`config.mk`:
```
export PLATFORM = asap7
export DESIGN_NAME = pc_redirect_unit
export DESIGN_NICKNAME = d
export VERILOG_FILES = /design/src/rtl/pc_redirect_unit_pkg.sv /design/src/rtl/pc_redirect_unit_br_target_gen.sv /design/src/rtl/pc_redirect_unit.sv
export SDC_FILE = /design/constraint.sdc
export NUM_CORES = 1
export LEC_CHECK = 0
export BUFFER_PORTS_ARGS = -buffer_cell BUFx2_ASAP7_75t_R
export CAP_MARGIN = 25
export CORE_UTILIZATION = 40
export CORNER = BC
export CTS_CLUSTER_SIZE = 30
export DETAILED_ROUTE_END_ITERATION = 12
export GPL_TIMING_DRIVEN = 0
export HOLD_SLACK_MARGIN = 12.0
export PLACE_DENSITY_LB_ADDON = 0.15
export SLEW_MARGIN = 20
export SYNTH_ARGS = -nofsm -noshare
export SYNTH_HDL_FRONTEND = slang
export SYNTH_SLANG_ARGS = --single-unit
```
`constraint.sdc`:
```
# times in ps, capacitances in fF
create_clock -name clk -period 733 [get_ports clk]
set_input_delay 36.65 -clock clk [delete_from_list [all_inputs] [get_ports clk]]
set_output_delay 36.65 -clock clk [all_outputs]
set_load 0.5 [all_outputs]
```
`src/rtl/pc_redirect_unit_pkg.sv`:
```
// pc_redirect_unit_pkg: shared FSM state encoding and PC constants for the PC redirect stage
package pc_redirect_unit_pkg;
    typedef enum logic [1:0] {ST_BOOT, ST_RUN, ST_FLUSH, ST_TRAP} state_t;
    localparam logic [31:0] PC_STEP     = 32'd4;
    localparam logic [31:0] IALIGN_MASK = 32'hFFFF_FFFC;
    localparam logic [31:0] JALR_MASK   = 32'hFFFF_FFFE;
endpackage

```
`src/rtl/pc_redirect_unit_br_target_gen.sv`:
```
// pc_redirect_unit_br_target_gen: combinational redirect target and link address
//   ex_pc, imm, rs1 : EX-stage PC, sign-extended immediate, JALR base
//   is_jalr         : select rs1-based target (bit 0 cleared) over PC-relative target
//   target          : raw taken target, before alignment handling
//   link            : ex_pc + 4 for rd writeback
module pc_redirect_unit_br_target_gen
    import pc_redirect_unit_pkg::*;
(
    input  logic [31:0] ex_pc,
    input  logic [31:0] imm,
    input  logic [31:0] rs1,
    input  logic        is_jalr,
    output logic [31:0] target,
    output logic [31:0] link
);
    assign target = is_jalr ? (rs1 + imm) & JALR_MASK : ex_pc + imm;
    assign link   = ex_pc + PC_STEP;
endmodule

```
`src/rtl/pc_redirect_unit.sv`:
```
// pc_redirect_unit: PC generator and control-flow redirect stage feeding fetch
//   clk, RSTn (sync, active-low)
//   ex_valid, is_branch, is_jal, is_jalr, Br_en, ex_pc, imm, rs1 : EX-stage redirect info
//   stall, if_ready : hold PC / fetch accepts pc_o
//   pc_o, pc_valid  : fetch PC stream
//   flush_o         : squash IF/ID, held FLUSH_CYCLES cycles after a redirect
//   link_o          : ex_pc + 4 (combinational)
//   trap_o, bad_addr: misaligned-target trap; only live with PC_MISALIGN_TRAP_EN defined
// Optional feature macro: PC_MISALIGN_TRAP_EN
module pc_redirect_unit
    import pc_redirect_unit_pkg::*;
#(
    parameter logic [31:0] RESET_PC     = 32'h0000_0000,
    parameter int          FLUSH_CYCLES = 2,
    parameter logic [31:0] TRAP_VEC     = 32'h0000_0100
) (
    input  logic        clk,
    input  logic        RSTn,
    input  logic        ex_valid,
    input  logic        is_branch,
    input  logic        is_jal,
    input  logic        is_jalr,
    input  logic        Br_en,
    input  logic [31:0] ex_pc,
    input  logic [31:0] imm,
    input  logic [31:0] rs1,
    input  logic        stall,
    input  logic        if_ready,
    output logic [31:0] pc_o,
    output logic        pc_valid,
    output logic        flush_o,
    output logic [31:0] link_o,
    output logic        trap_o,
    output logic [31:0] bad_addr
);
    localparam logic [2:0] CNT_INIT = 3'(FLUSH_CYCLES - 1);

    state_t      state, state_nx;
    logic [2:0]  cnt, cnt_nx;
    logic [31:0] pc_nx, raw_target, target;
    logic        taken, misalign;

    pc_redirect_unit_br_target_gen u_tgt (
        .ex_pc   (ex_pc),
        .imm     (imm),
        .rs1     (rs1),
        .is_jalr (is_jalr),
        .target  (raw_target),
        .link    (link_o)
    );

    // is_jalr already steers the target mux, giving jalr > jal > branch priority
    assign taken = ex_valid & (is_jal | is_jalr | (is_branch & Br_en));

`ifdef PC_MISALIGN_TRAP_EN
    assign misalign = raw_target[1];
    assign target   = raw_target;
    assign trap_o   = state == ST_TRAP;
    always_ff @(posedge clk)
        if (!RSTn)
            bad_addr <= '0;
        else if (state == ST_RUN && taken && misalign)
            bad_addr <= raw_target;
`else
    // Without the trap, misaligned targets are silently aligned down
    assign misalign = 1'b0;
    assign target   = raw_target & IALIGN_MASK;
    assign trap_o   = 1'b0;
    assign bad_addr = '0;
`endif

    assign pc_valid = state == ST_RUN;
    assign flush_o  = state == ST_FLUSH || state == ST_TRAP;

    always_comb begin
        state_nx = state;
        cnt_nx   = cnt;
        pc_nx    = pc_o;
        unique case (state)
            ST_BOOT: state_nx = ST_RUN;
            ST_RUN:
                if (taken) begin
                    // Redirect beats stall: stall only gates the sequential increment
                    state_nx = misalign ? ST_TRAP : ST_FLUSH;
                    pc_nx    = misalign ? TRAP_VEC : target;
                    cnt_nx   = CNT_INIT;
                end else if (if_ready && !stall) begin
                    pc_nx = pc_o + PC_STEP;
                end
            ST_FLUSH: begin
                state_nx = cnt == 3'd0 ? ST_RUN : ST_FLUSH;
                cnt_nx   = cnt == 3'd0 ? cnt : cnt - 3'd1;
            end
            ST_TRAP: state_nx = ST_FLUSH;
        endcase
    end

    always_ff @(posedge clk) begin
        if (!RSTn) begin
            state <= ST_BOOT;
            cnt   <= '0;
            pc_o  <= RESET_PC;
        end else begin
            state <= state_nx;
            cnt   <= cnt_nx;
            pc_o  <= pc_nx;
        end
    end
endmodule
```
# After elaboration in Yosys (flattened, before gate mapping)
# Cells that the tools add are included.
dict set report totals {
  regBits 37
  inputBits 105
  out_inout_bits 99
  word_cells 35
}
dict set report classes {
  add_sub_neg 5
  eq_ne 5
  n_mux 9
  n_bitwise 4
  n_reduce_logical 9
}
# op count
set ops {}
lappend ops {{32-bit two-way mux} 3}
lappend ops {{32-bit by 3-bit adder with 32-bit output, second input constant} 2}
lappend ops {{32-bit adder} 2}
lappend ops {{2-bit case mux with 4 select lines} 1}
lappend ops {{3-bit two-way mux} 2}
lappend ops {{3-bit case mux with 2 select lines} 1}
lappend ops {{2-bit equality test, second input constant} 2}
lappend ops {{2-bit two-way mux} 2}
lappend ops {{2-bit nonzero test} 2}
lappend ops {{3-bit zero test} 1}
lappend ops {{3-bit AND reduction} 1}
lappend ops {{3-bit by 1-bit subtractor with 3-bit output, second input constant} 1}
lappend ops {{1-bit bitwise AND} 2}
lappend ops {{2-bit by 1-bit equality test with 1-bit output, second input constant} 1}
lappend ops {{2-bit zero test} 1}
lappend ops {{2-bit by 1-bit inequality test with 1-bit output, second input constant} 1}
lappend ops {{2-bit inequality test, second input constant} 1}
lappend ops {{1-bit bitwise OR} 2}
lappend ops {{2-bit AND reduction} 1}
lappend ops {{1-bit logical AND} 1}
lappend ops {{1-bit zero test} 1}
lappend ops {{1-bit logical OR} 1}

# Logic depth before layout (Yosys ltp)
# Gate-level depths: netlist (run 1).
dict set report depth {
  word_depth 5
  depth_mapped 11
  ltp_nobuf 9
}

# By module
# A second synthesis (run 1) with hierarchy kept.
dict set report hier_totals {
  hier_cells 1311
  area_unflattened_um2 144.940
}
# mod n_inst cells_per_inst area_each_um2 seq_area_each_um2
set by_module_without_submodules {}
lappend by_module_without_submodules {pc_redirect_unit_br_target_gen 1 955 105.413 0.000}
lappend by_module_without_submodules {pc_redirect_unit 1 356 39.526 10.206}

# Worst setup path before layout (run 1)
# OpenSTA, ideal clock, no wires.
dict set report synth_path {
  path_type {input to output}
  from {in ex_pc[3]}
  to {out link_o[29]}
  t_arrival_ps 270.9
  t_required_ps 696.4
  setup_slack_ps 425.5
  cell_stages 10
  path_buffers 1
  cell_sequence {BUFx4f > AND5x2 > AND4x2 > AND3x2 > AND3x4 > AND3x2 > AND2x4 > AND4x2 > AND3x1 > XOR2x1}
}
dict set report synth_via {
  elab_chain_cells 1
}
# item line_no
set synth_rtl {}
lappend synth_rtl {{start, declared} pc_redirect_unit.sv:24} ;# input logic [31:0] ex_pc,
lappend synth_rtl {{32-bit by 3-bit adder with 32-bit output} pc_redirect_unit_br_target_gen.sv:17} ;# assign link = ex_pc + PC_STEP;
lappend synth_rtl {{end, declared} pc_redirect_unit.sv:32} ;# output logic [31:0] link_o,
# Every way passes these cells.

# Worst setup path after layout (run 1)
dict set report layout_path {
  from {in ex_pc[4]}
  to {out link_o[29]}
}
# Same word-level chain as after synthesis.

==> results of run 1 <==
kinds of logic after synthesis:
family                     count (synthesis)  synth area share (%)
AOI/OAI and AO/OA                        356                  33.3
buffers and inverters                    168                  8.64
and+or+nand+nor                          377                  27.6
adders and majority gates                 37                  3.84
xor gates and xnor gates                 146                  18.5
other                                      1                0.0346
DFF                                       35                  8.06
where the power goes:
part	total [mW]	switching, mW	leakage (nW)	internal (mW)
sequential	0.0853	0.00566	5.71	0.0796
clock	0.0542	0.0252	0.696	0.0290
combinational	0.306	0.142	91.4	0.163
through the flow:
| step | worst slack (ps) | total power [mW] |
|---|---|---|
| 5_1_grt | 386 | 0.460 |
| 6_report | 394 | 0.445 |
| 3_3_place_gp | 394 | 0.392 |
| 2_1_floorplan | 425 | 0.340 |
| 3_5_place_dp | 394 | 0.393 |
| 4_1_cts | 393 | 0.445 |
critical path, cell delays in order:
cell    delay (ps)
BUFx2           18
AND5x2          35
AND4x2          32
AND3x2          26
AND3x4          25
AND3x2          25
AND2x4          18
AND4x2          31
AND3x1          22
XOR2x1          16
BUFx2           14
per-layer routing:
layer	vias up	track usage [%]	routed length (µm)
M7	-	0	0
M6	0	0	0
M5	0	2.91	172
M4	133	2.18	269
M3	565	20.0	1550
M2	5924	25.1	1470
M1	4289	-	-
cell type report:
| cell class | instances | share of cell area (%) |
|---|---|---|
| multi-input cells | 916 | 74.3 |
| flip-flops and latches | 35 | 7.19 |
| repair buffers | 125 | 6.42 |
| plain buffers | 118 | 6.17 |
| well taps | 130 | 2.67 |
| inverters | 50 | 1.54 |
| tie cells | 35 | 1.08 |
| clock buffers | 8 | 0.627 |
cells in the final DEF, fill, tap and decap left out, types with 4 or more instances in the layout:
cell	instances
MAJx2	37
AO21x1	136
AND3x1	64
AO32x1	10
AND2x2	100
OA21x2	46
AO22x1	8
AO31x2	7
XNOR2x2	43
NAND2x1	54
INVx1	50
AOI21x1	12
OA211x2	45
OR2x2	45
OA31x2	9
OR4x1	18
AOI211x1	16
NOR3x1	4
DFFHQNx1	35
XOR2x2	101
BUFx4	5
NAND3x1	6
AO211x2	8
NOR2x1	15
OR3x1	30
AO221x1	27
BUFx2	241
AND4x1	30
OAI21x1	20
TIELOx1	35
final timing paths:
path | cells after the start | endpoint | from | slack, ps
max | 11 | link_o[29] | ex_pc[4] | 394
min | 3 | pc_o[25] | RSTn | 33
max reg2reg | 9 | pc_o[25] | pc_o[2] | 437
min reg2reg | 1 | pc_o[11] | pc_o[11] | 44
state kept, by name (all words and copies together), names as in the netlist:
register  count
cnt           3
pc_o         30
state         2
==> metrics.md, run 1 <==
| Metric | Value |
|---|---|
| Synth Warn # | 1 |
| DRC errors left | 0 |
| TritonCTS Buffers | 5 |
| Number of max-cap violations | 0 |
| Die height | ~20 µm |
| WS Path Type | input port to primary output |
| Crit path capture type | primary output |
| Top-area cell type share of the netlist area | between 10% and 20% |
| WHS | about 33 ps |
| Fin cells | 1417 |
| Largest net degree at the start of global routing | 11 |
| Post-Syn Area | between 100 and 150 µm² |
| RSZ-0062 raised after global routing | false |
| Clk_skew | roughly 2.0 ps |
| Setup_tns | 0 ps |
| Post-synthesis register bit count | 35 |
| Max FO, Critical Path | 7 |
| Router iterations before antenna repair | 5 |
| Routed length per placed instance | 2.44 µm |
| Full die area | slightly below 400 µm² |
| Commonest cells in the netlist | 136 x AO21x1, 114 x BUFx2, 101 x XOR2x2, 100 x AND2x2, 64 x AND3x1 |
| Main synth FF type | DFFHQNx1 |
| Layout Utilization | between 40% and 50% |
| Drt via density | around 7.7 |
| Synthesized instance count | 1120 |
| Routed Antenna Nets | 0 |
| Area contributors post-synth | XOR2x2 13%, AO21x1 9.4%, DFFHQNx1 8.1% |
| Area Growth Syn to Fin | 12.1% |
| CP arrival | 302 ps |
| VDD IR max | approximately 0.00093 V |
| First-pass GRT wire length | a little over 5 mm |
| Hold WC Path Type | input port to flop |
| Site Rows | 65 |
| CTS H-Tree Depth | 2 |
| Sequential fraction of the synthesis area | 8.06% |
| Startpoint types | input port |
| Worst slew pin tran | 78.6 ps |
| Status | finished clean |
| # IOs | about 200 |
| # fillers | roughly 1800 |
| Min Tclk post-route | about 340 ps |
| Total track usage | slightly above 10% |
| Ant diodes | 0 |
| Placed Area | around 140 µm² |
| Register area | 10.2 µm² |
| Root Driver | BUFx4 |
| Clock Sinks | 35 |
| Die X | about 20 µm |
| Final setup fails | 0 |
| Rel. slew slack | about three quarters |
| # hold bufs at CTS | 0 |
| Post-CTS setup buffer count | 0 |
| Synth unique cells | 48 |
| Share of cells above drive strength 1 | 54.8% |
| Total Wirelength | approximately 3.5 mm |
| CTS Buffer Depth | 2 |
| Footprint of the multi-input gates | ~110 µm² |
| Avg Synthesized Cell Area | around 0.11 µm² |
| Fin. Hold Viols | 0 |
| Grt ovf | 0 |
| Vias in the first global route | approximately 10000 |
| Post-DP HPWL | just under 3 mm |
| Reg clk slew, reported paths | about 16 ps |
| Pins Over Slew Limit | 0 |
| # placed instances | between 1000 and 1500 |
| DRT iter0 DRCs | 278 |
| Fin area | 142 µm² |
| Worst endpoint required time | 696 ps |
| Post-CTS Resized | 0 |
| Placer's final routability congestion estimate | around 0.57 |
| Final Cycle Share | between 40% and 50% |
| Synth async-reset ratio | 0% |
| Leak | 97.8 nW |
| Most frequent cell after synthesis | AO21x1 |
| Initial Util | about two fifths |
| # port buffers | 125 |
| Clk Latency, worst-skew pair | slightly above 40 ps |
| Core Region | around 310 µm² |
| DR vias | roughly 11000 |
| Fmax | a little under 3000 MHz |
| CTS tree | built |
| Net count, final | 1391 |
| Pwr Density | about 3100 mW/mm² |
| Biggest area consumer among synthesized cells | XOR2x2 |
No activity file was read; power rests on OpenSTA's default activity.
==> run 2, diff against run 1 <==
==> constraint.sdc (replaced) <==
# times in ps, capacitances in fF
create_clock -name clk -period 330 [get_ports clk]
set_input_delay 16.5 -clock clk [delete_from_list [all_inputs] [get_ports clk]]
set_output_delay 16.5 -clock clk [all_outputs]
set_load 0.5 [all_outputs]
==> run 2 against run 1 <==
Non-clock buffer count grew 1; largest power group unchanged; sequential share of layout area is essentially flat; clock-buffer cell count is the same; largest cell class unchanged; setup slack lost 360 ps; final area is essentially flat.
==> metrics.md, run 2 (same netlist as run 1, synthesis figures left out) <==
| Metric | Value |
|---|---|
| Status | finished clean |
| Fin area | approximately 140 µm² |
| Worst slew pin tran | 78.7 ps |
| Die X | roughly 20 µm |
| Layout Utilization | between 40% and 50% |
| Largest net degree at the start of global routing | 11 |
| CP arrival | roughly 280 ps |
| Router iterations before antenna repair | 4 |
| Root Driver | BUFx4 |
| Initial Util | between 40% and 50% |
| RSZ-0062 raised after global routing | false |
| # placed instances | approximately 1400 |
| Reg clk slew, reported paths | 16 ps |
| Vias in the first global route | 9972 |
| Hold WC Path Type | input port to flop |
| Ant diodes | 0 |
| First-pass GRT wire length | ~5.2 mm |
| Routed Antenna Nets | 0 |
| Total track usage | about a tenth |
| Post-CTS setup buffer count | 0 |
| Placed Area | 141 µm² |
| DR vias | about 11000 |
| DRT iter0 DRCs | about 270 |
| Clock Sinks | 35 |
| Site Rows | 65 |
| Fin. Hold Viols | 0 |
| Final setup fails | 0 |
| Max FO, Critical Path | 7 |
| CTS H-Tree Depth | 2 |
| Die height | ~20 µm |
| Drt via density | 7.71 |
| Worst endpoint required time | between 300 and 400 ps |
| Max FFs per register | 30 |
| Area Growth Syn to Fin | 12.1% |
| Share of cells above drive strength 1 | between 50% and 60% |
| Fin cells | approximately 1400 |
| Net count, final | 1392 |
| Routed length per placed instance | around 2.4 µm |
| WS Path Type | input port to primary output |
| TritonCTS Buffers | 5 |
| Clk Latency, worst-skew pair | 42 ps |
| Startpoint types | input port |
| # fillers | 1758 |
| CTS Buffer Depth | 2 |
| Placer's final routability congestion estimate | 0.567 |
| Post-DP HPWL | 2.91 mm |
| Leak | 97.8 nW |
| Full die area | ~390 µm² |
| Min Tclk post-route | 298 ps |
| Grt ovf | 0 |
| Post-CTS Resized | 0 |
| # IOs | approximately 200 |
| Final Cycle Share | 90.4% |
| Pins Over Slew Limit | 0 |
| VDD IR max | slightly above 0.002 V |
| Largest registers | pc_o: 30 flops, cnt: 3 flops, state: 2 flops |
| Core Region | a little over 300 µm² |
| # port buffers | between 100 and 150 |
| Commonest non-fill, non-tap cell in the layout | BUFx2 |
| Fmax | roughly 3400 MHz |
| Pwr Density | between 6000 and 7000 mW/mm² |
| Total Wirelength | 3.46 mm |
| Crit path capture type | primary output |
| WHS | 13.7 ps |
| Rel. slew slack | 75.4% |
| DRC errors left | 0 |
| Biggest register | pc_o |
| Number of max-cap violations | 0 |
| Commonest non-fill, non-tap cells in the layout | 242 x BUFx2, 136 x AO21x1, 101 x XOR2x2 |
| CTS tree | built |
| Setup_tns | 0 ps |
| Clk_skew | between 2 and 2.5 ps |
## run 2: changes by cell type in the layout (fill, tap and decap cells not counted)
cell | before | now
BUFx2 | 241 | 242
## run 2: final cells by class
| cell class | instances | area (µm²) | share of cell area, % |
|---|---|---|---|
| Timing Repair Buffer | 126 | 9.19 | 6.47 |
| Clock buffer | 8 | 0.889 | 0.627 |
| Tie cell | 35 | 1.53 | 1.08 |
| Buffer | 118 | 8.75 | 6.16 |
| Inverter | 50 | 2.19 | 1.54 |
| Tap cell | 130 | 3.79 | 2.67 |
| Sequential cell | 35 | 10.2 | 7.19 |
| Multi-Input combinational cell | 916 | 105 | 74.3 |
## run 2: path summary, 6_finish.rpt
kind / from / endpoint / slack [ps] / cells past startpoint
max: ex_pc[4] / link_o[29] / 32 / 11
min: RSTn / pc_o[25] / 14 / 3
max reg2reg: pc_o[2] / pc_o[25] / 34 / 9
min reg2reg: pc_o[11] / pc_o[11] / 44 / 1
## run 2: timing repair
item	CTS	global route
endpoints found under the hold margin	1	0
setup endpoints to repair	0	0
hold buffers	1	0
## run 2: stage by stage
step                setup WS, ps  power, mW
floorplan                   56.4      0.754
global placement            31.5      0.870
detailed placement          31.2      0.872
CTS                         30.5      0.989
global route                22.9       1.02
finish                      31.7      0.989
## run 2: metal layers
| layer | routed length [µm] | GRT usage [%] | up-vias | part of all wire [%] |
|---|---|---|---|---|
| M7 | 0 | 0 | - | 0 |
| M6 | 0 | 0 | 0 | 0 |
| M5 | 168 | 2.91 | 0 | 4.9 |
| M4 | 269 | 2.18 | 125 | 7.8 |
| M3 | 1560 | 20.0 | 586 | 45 |
| M2 | 1460 | 25.1 | 5930 | 42 |
| M1 | - | - | 4292 | - |
## run 2: critical path, stage by stage
cell	delay, ps
BUFx2	18
AND5x2	35
AND4x2	32
AND3x2	26
AND3x4	25
AND3x2	25
AND2x4	18
AND4x2	31
AND3x1	22
XOR2x1	16
BUFx2	14
## run 2: power by group
part / total (mW) / switching (mW) / internal, mW
combinational: 0.679 / 0.316 / 0.363
clock: 0.120 / 0.0561 / 0.0643
sequential: 0.189 / 0.0126 / 0.177
==> run 3, diff against run 2 <==
--- a/config.mk
+++ b/config.mk
@@ -14,6 +14,7 @@
 export GPL_TIMING_DRIVEN = 0
 export HOLD_SLACK_MARGIN = 12.0
 export PLACE_DENSITY_LB_ADDON = 0.15
+export RECOVER_POWER = 25
 export SLEW_MARGIN = 20
 export SYNTH_ARGS = -nofsm -noshare
 export SYNTH_HDL_FRONTEND = slang
==> run 3 against run 2 <==
First-iteration DRC count rose by 1.1%; setup slack got worse by 7.8 ps; final area shrank 0.13%; routed wire length down 0.12%; clock power hardly changed; final cell count did not move; clock-buffer cell count unchanged; sequential share of layout area hardly changed; core utilization down 0.061 points; register-to-register slack about the same.
==> metrics.md, run 3 (same netlist as run 1, synthesis figures left out) <==
| Metric | Value |
|---|---|
| Share of cells above drive strength 1 | about 55% |
| CTS H-Tree Depth | 2 |
| Final Cycle Share | between 90% and 100% |
| Router iterations before antenna repair | 4 |
| Max FO, Critical Path | 10 |
| WHS | about 13 ps |
| Pre-CTS setup slack | 31.2 ps |
| RSZ-0062 raised after global routing | false |
| DRT iter0 DRCs | 275 |
| Startpoint types | input port |
| VDD IR max | between 0.002 and 0.0025 V |
| Pins Over Slew Limit | 0 |
| Layout Utilization | between 40 and 50% |
| Leak | roughly 98 nW |
| Setup_tns | 0 ps |
| First-pass GRT wire length | between 5 and 6 mm |
| Total track usage | between 10 and 15% |
| Worst endpoint required time | between 300 and 400 ps |
| Commonest non-fill, non-tap cells in the layout | 243 x BUFx2, 136 x AO21x1, 101 x XOR2x2 |
| Full die area | about 390 µm² |
| Vias in the first global route | approximately 10000 |
| Area Growth Syn to Fin | 12.0% |
| Commonest non-fill, non-tap cell in the layout | BUFx2 |
| Pwr Density | 6980 mW/mm² |
| TritonCTS Buffers | 5 |
| # port buffers | ~130 |
| Clk_skew | about 1.9 ps |
| Largest net degree at the start of global routing | 11 |
| Drt via density | approximately 7.7 |
| Final setup fails | 0 |
| WS Path Type | input port to primary output |
| Die X | roughly 20 µm |
| Initial Util | between 40% and 50% |
| Number of max-cap violations | 0 |
| DR vias | between 10000 and 15000 |
| Routed length per placed instance | 2.44 µm |
| Crit path capture type | primary output |
| Max FFs per register | 30 |
| Post-CTS Resized | 0 |
| Net count, final | roughly 1400 |
| Rel. slew slack | between 70% and 80% |
| Post-DP HPWL | between 2 and 3 mm |
| Largest registers | pc_o: 30 flops, cnt: 3 flops, state: 2 flops |
| DRC errors left | 0 |
| Min Tclk post-route | about 310 ps |
| Root Driver | BUFx4 |
| Status | finished clean |
| Worst slew pin tran | 78.7 ps |
| Site Rows | 65 |
| Reg clk slew, reported paths | 16 ps |
| Clk Latency, worst-skew pair | 42 ps |
| Total Wirelength | roughly 3.5 mm |
| Ant diodes | 0 |
| Biggest register | pc_o |
| CTS Buffer Depth | 2 |
| Total Power | 0.989 mW |
| Fin. Hold Viols | 0 |
| Clock Sinks | 35 |
| Grt ovf | 0 |
| Setup ws final | around 24 ps |
| Routed Antenna Nets | 0 |
| Core Region | a little over 300 µm² |
| CTS tree | built |
| Fmax | about 3300 MHz |
| # IOs | between 200 and 250 |
| Hold WC Path Type | input port to flop |
| CP arrival | 290 ps |
| Placer's final routability congestion estimate | approximately 0.57 |
| Die height | 19.8 µm |
==> run 3: layout make-up <==
cell class | count | area [µm²]
well taps | 130 | 3.79
fillers | 1759 | 169
inverters | 50 | 2.19
plain buffers | 118 | 8.73
repair buffers | 126 | 9.19
multi-input cells | 916 | 105
flip-flops and latches | 35 | 10.2
clock buffers | 8 | 0.889
tie cells | 35 | 1.53
==> run 3: per-stage QoR <==
stage	std cells	instance area, µm²
2_1_floorplan	1154	128
5_1_grt	1418	142
3_3_place_gp	1409	141
6_report	1418	142
3_5_place_dp	1409	141
4_1_cts	1418	142
==> run 3: worst paths after layout <==
kind              startpoint    endpoint  slack (ps)  depth (start not counted)
setup reg to reg     pc_o[2]    pc_o[25]          35                          9
hold reg to reg     pc_o[11]    pc_o[11]          44                          1
hold / removal          RSTn    pc_o[25]          13                          3
setup / recovery    ex_pc[2]  link_o[29]          24                         11
==> run 3: report_power, final <==
group,leakage [nW],internal (mW),switching (mW)
clock network,0.696,0.0643,0.0562
logic,91.3,0.363,0.316
registers,5.71,0.177,0.0126
==> run 3: metal layers <==
metal	global-route usage [%]	vias to the layer above	routed length (µm)
M1	-	4291	-
M2	25.1	5900	1470
M3	20.0	556	1550
M4	2.18	128	265
M5	2.91	0	170
M6	0	0	0
M7	0	-	0
==> run 3: what timing repair did <==
item / in CTS / in global routing
hold endpoints to repair: 1 / 0
setup buffers: 0 / 0
hold buffers: 1 / 0
==> run 3: critical path, stage by stage <==
cell and delay [ps]:
BUFx2 20, AND5x1 39, AND4x2 33, AND3x2 26
AND3x4 25, AND3x2 25, AND2x4 18, AND4x2 31
AND3x1 22, XOR2x1 16, BUFx2 14
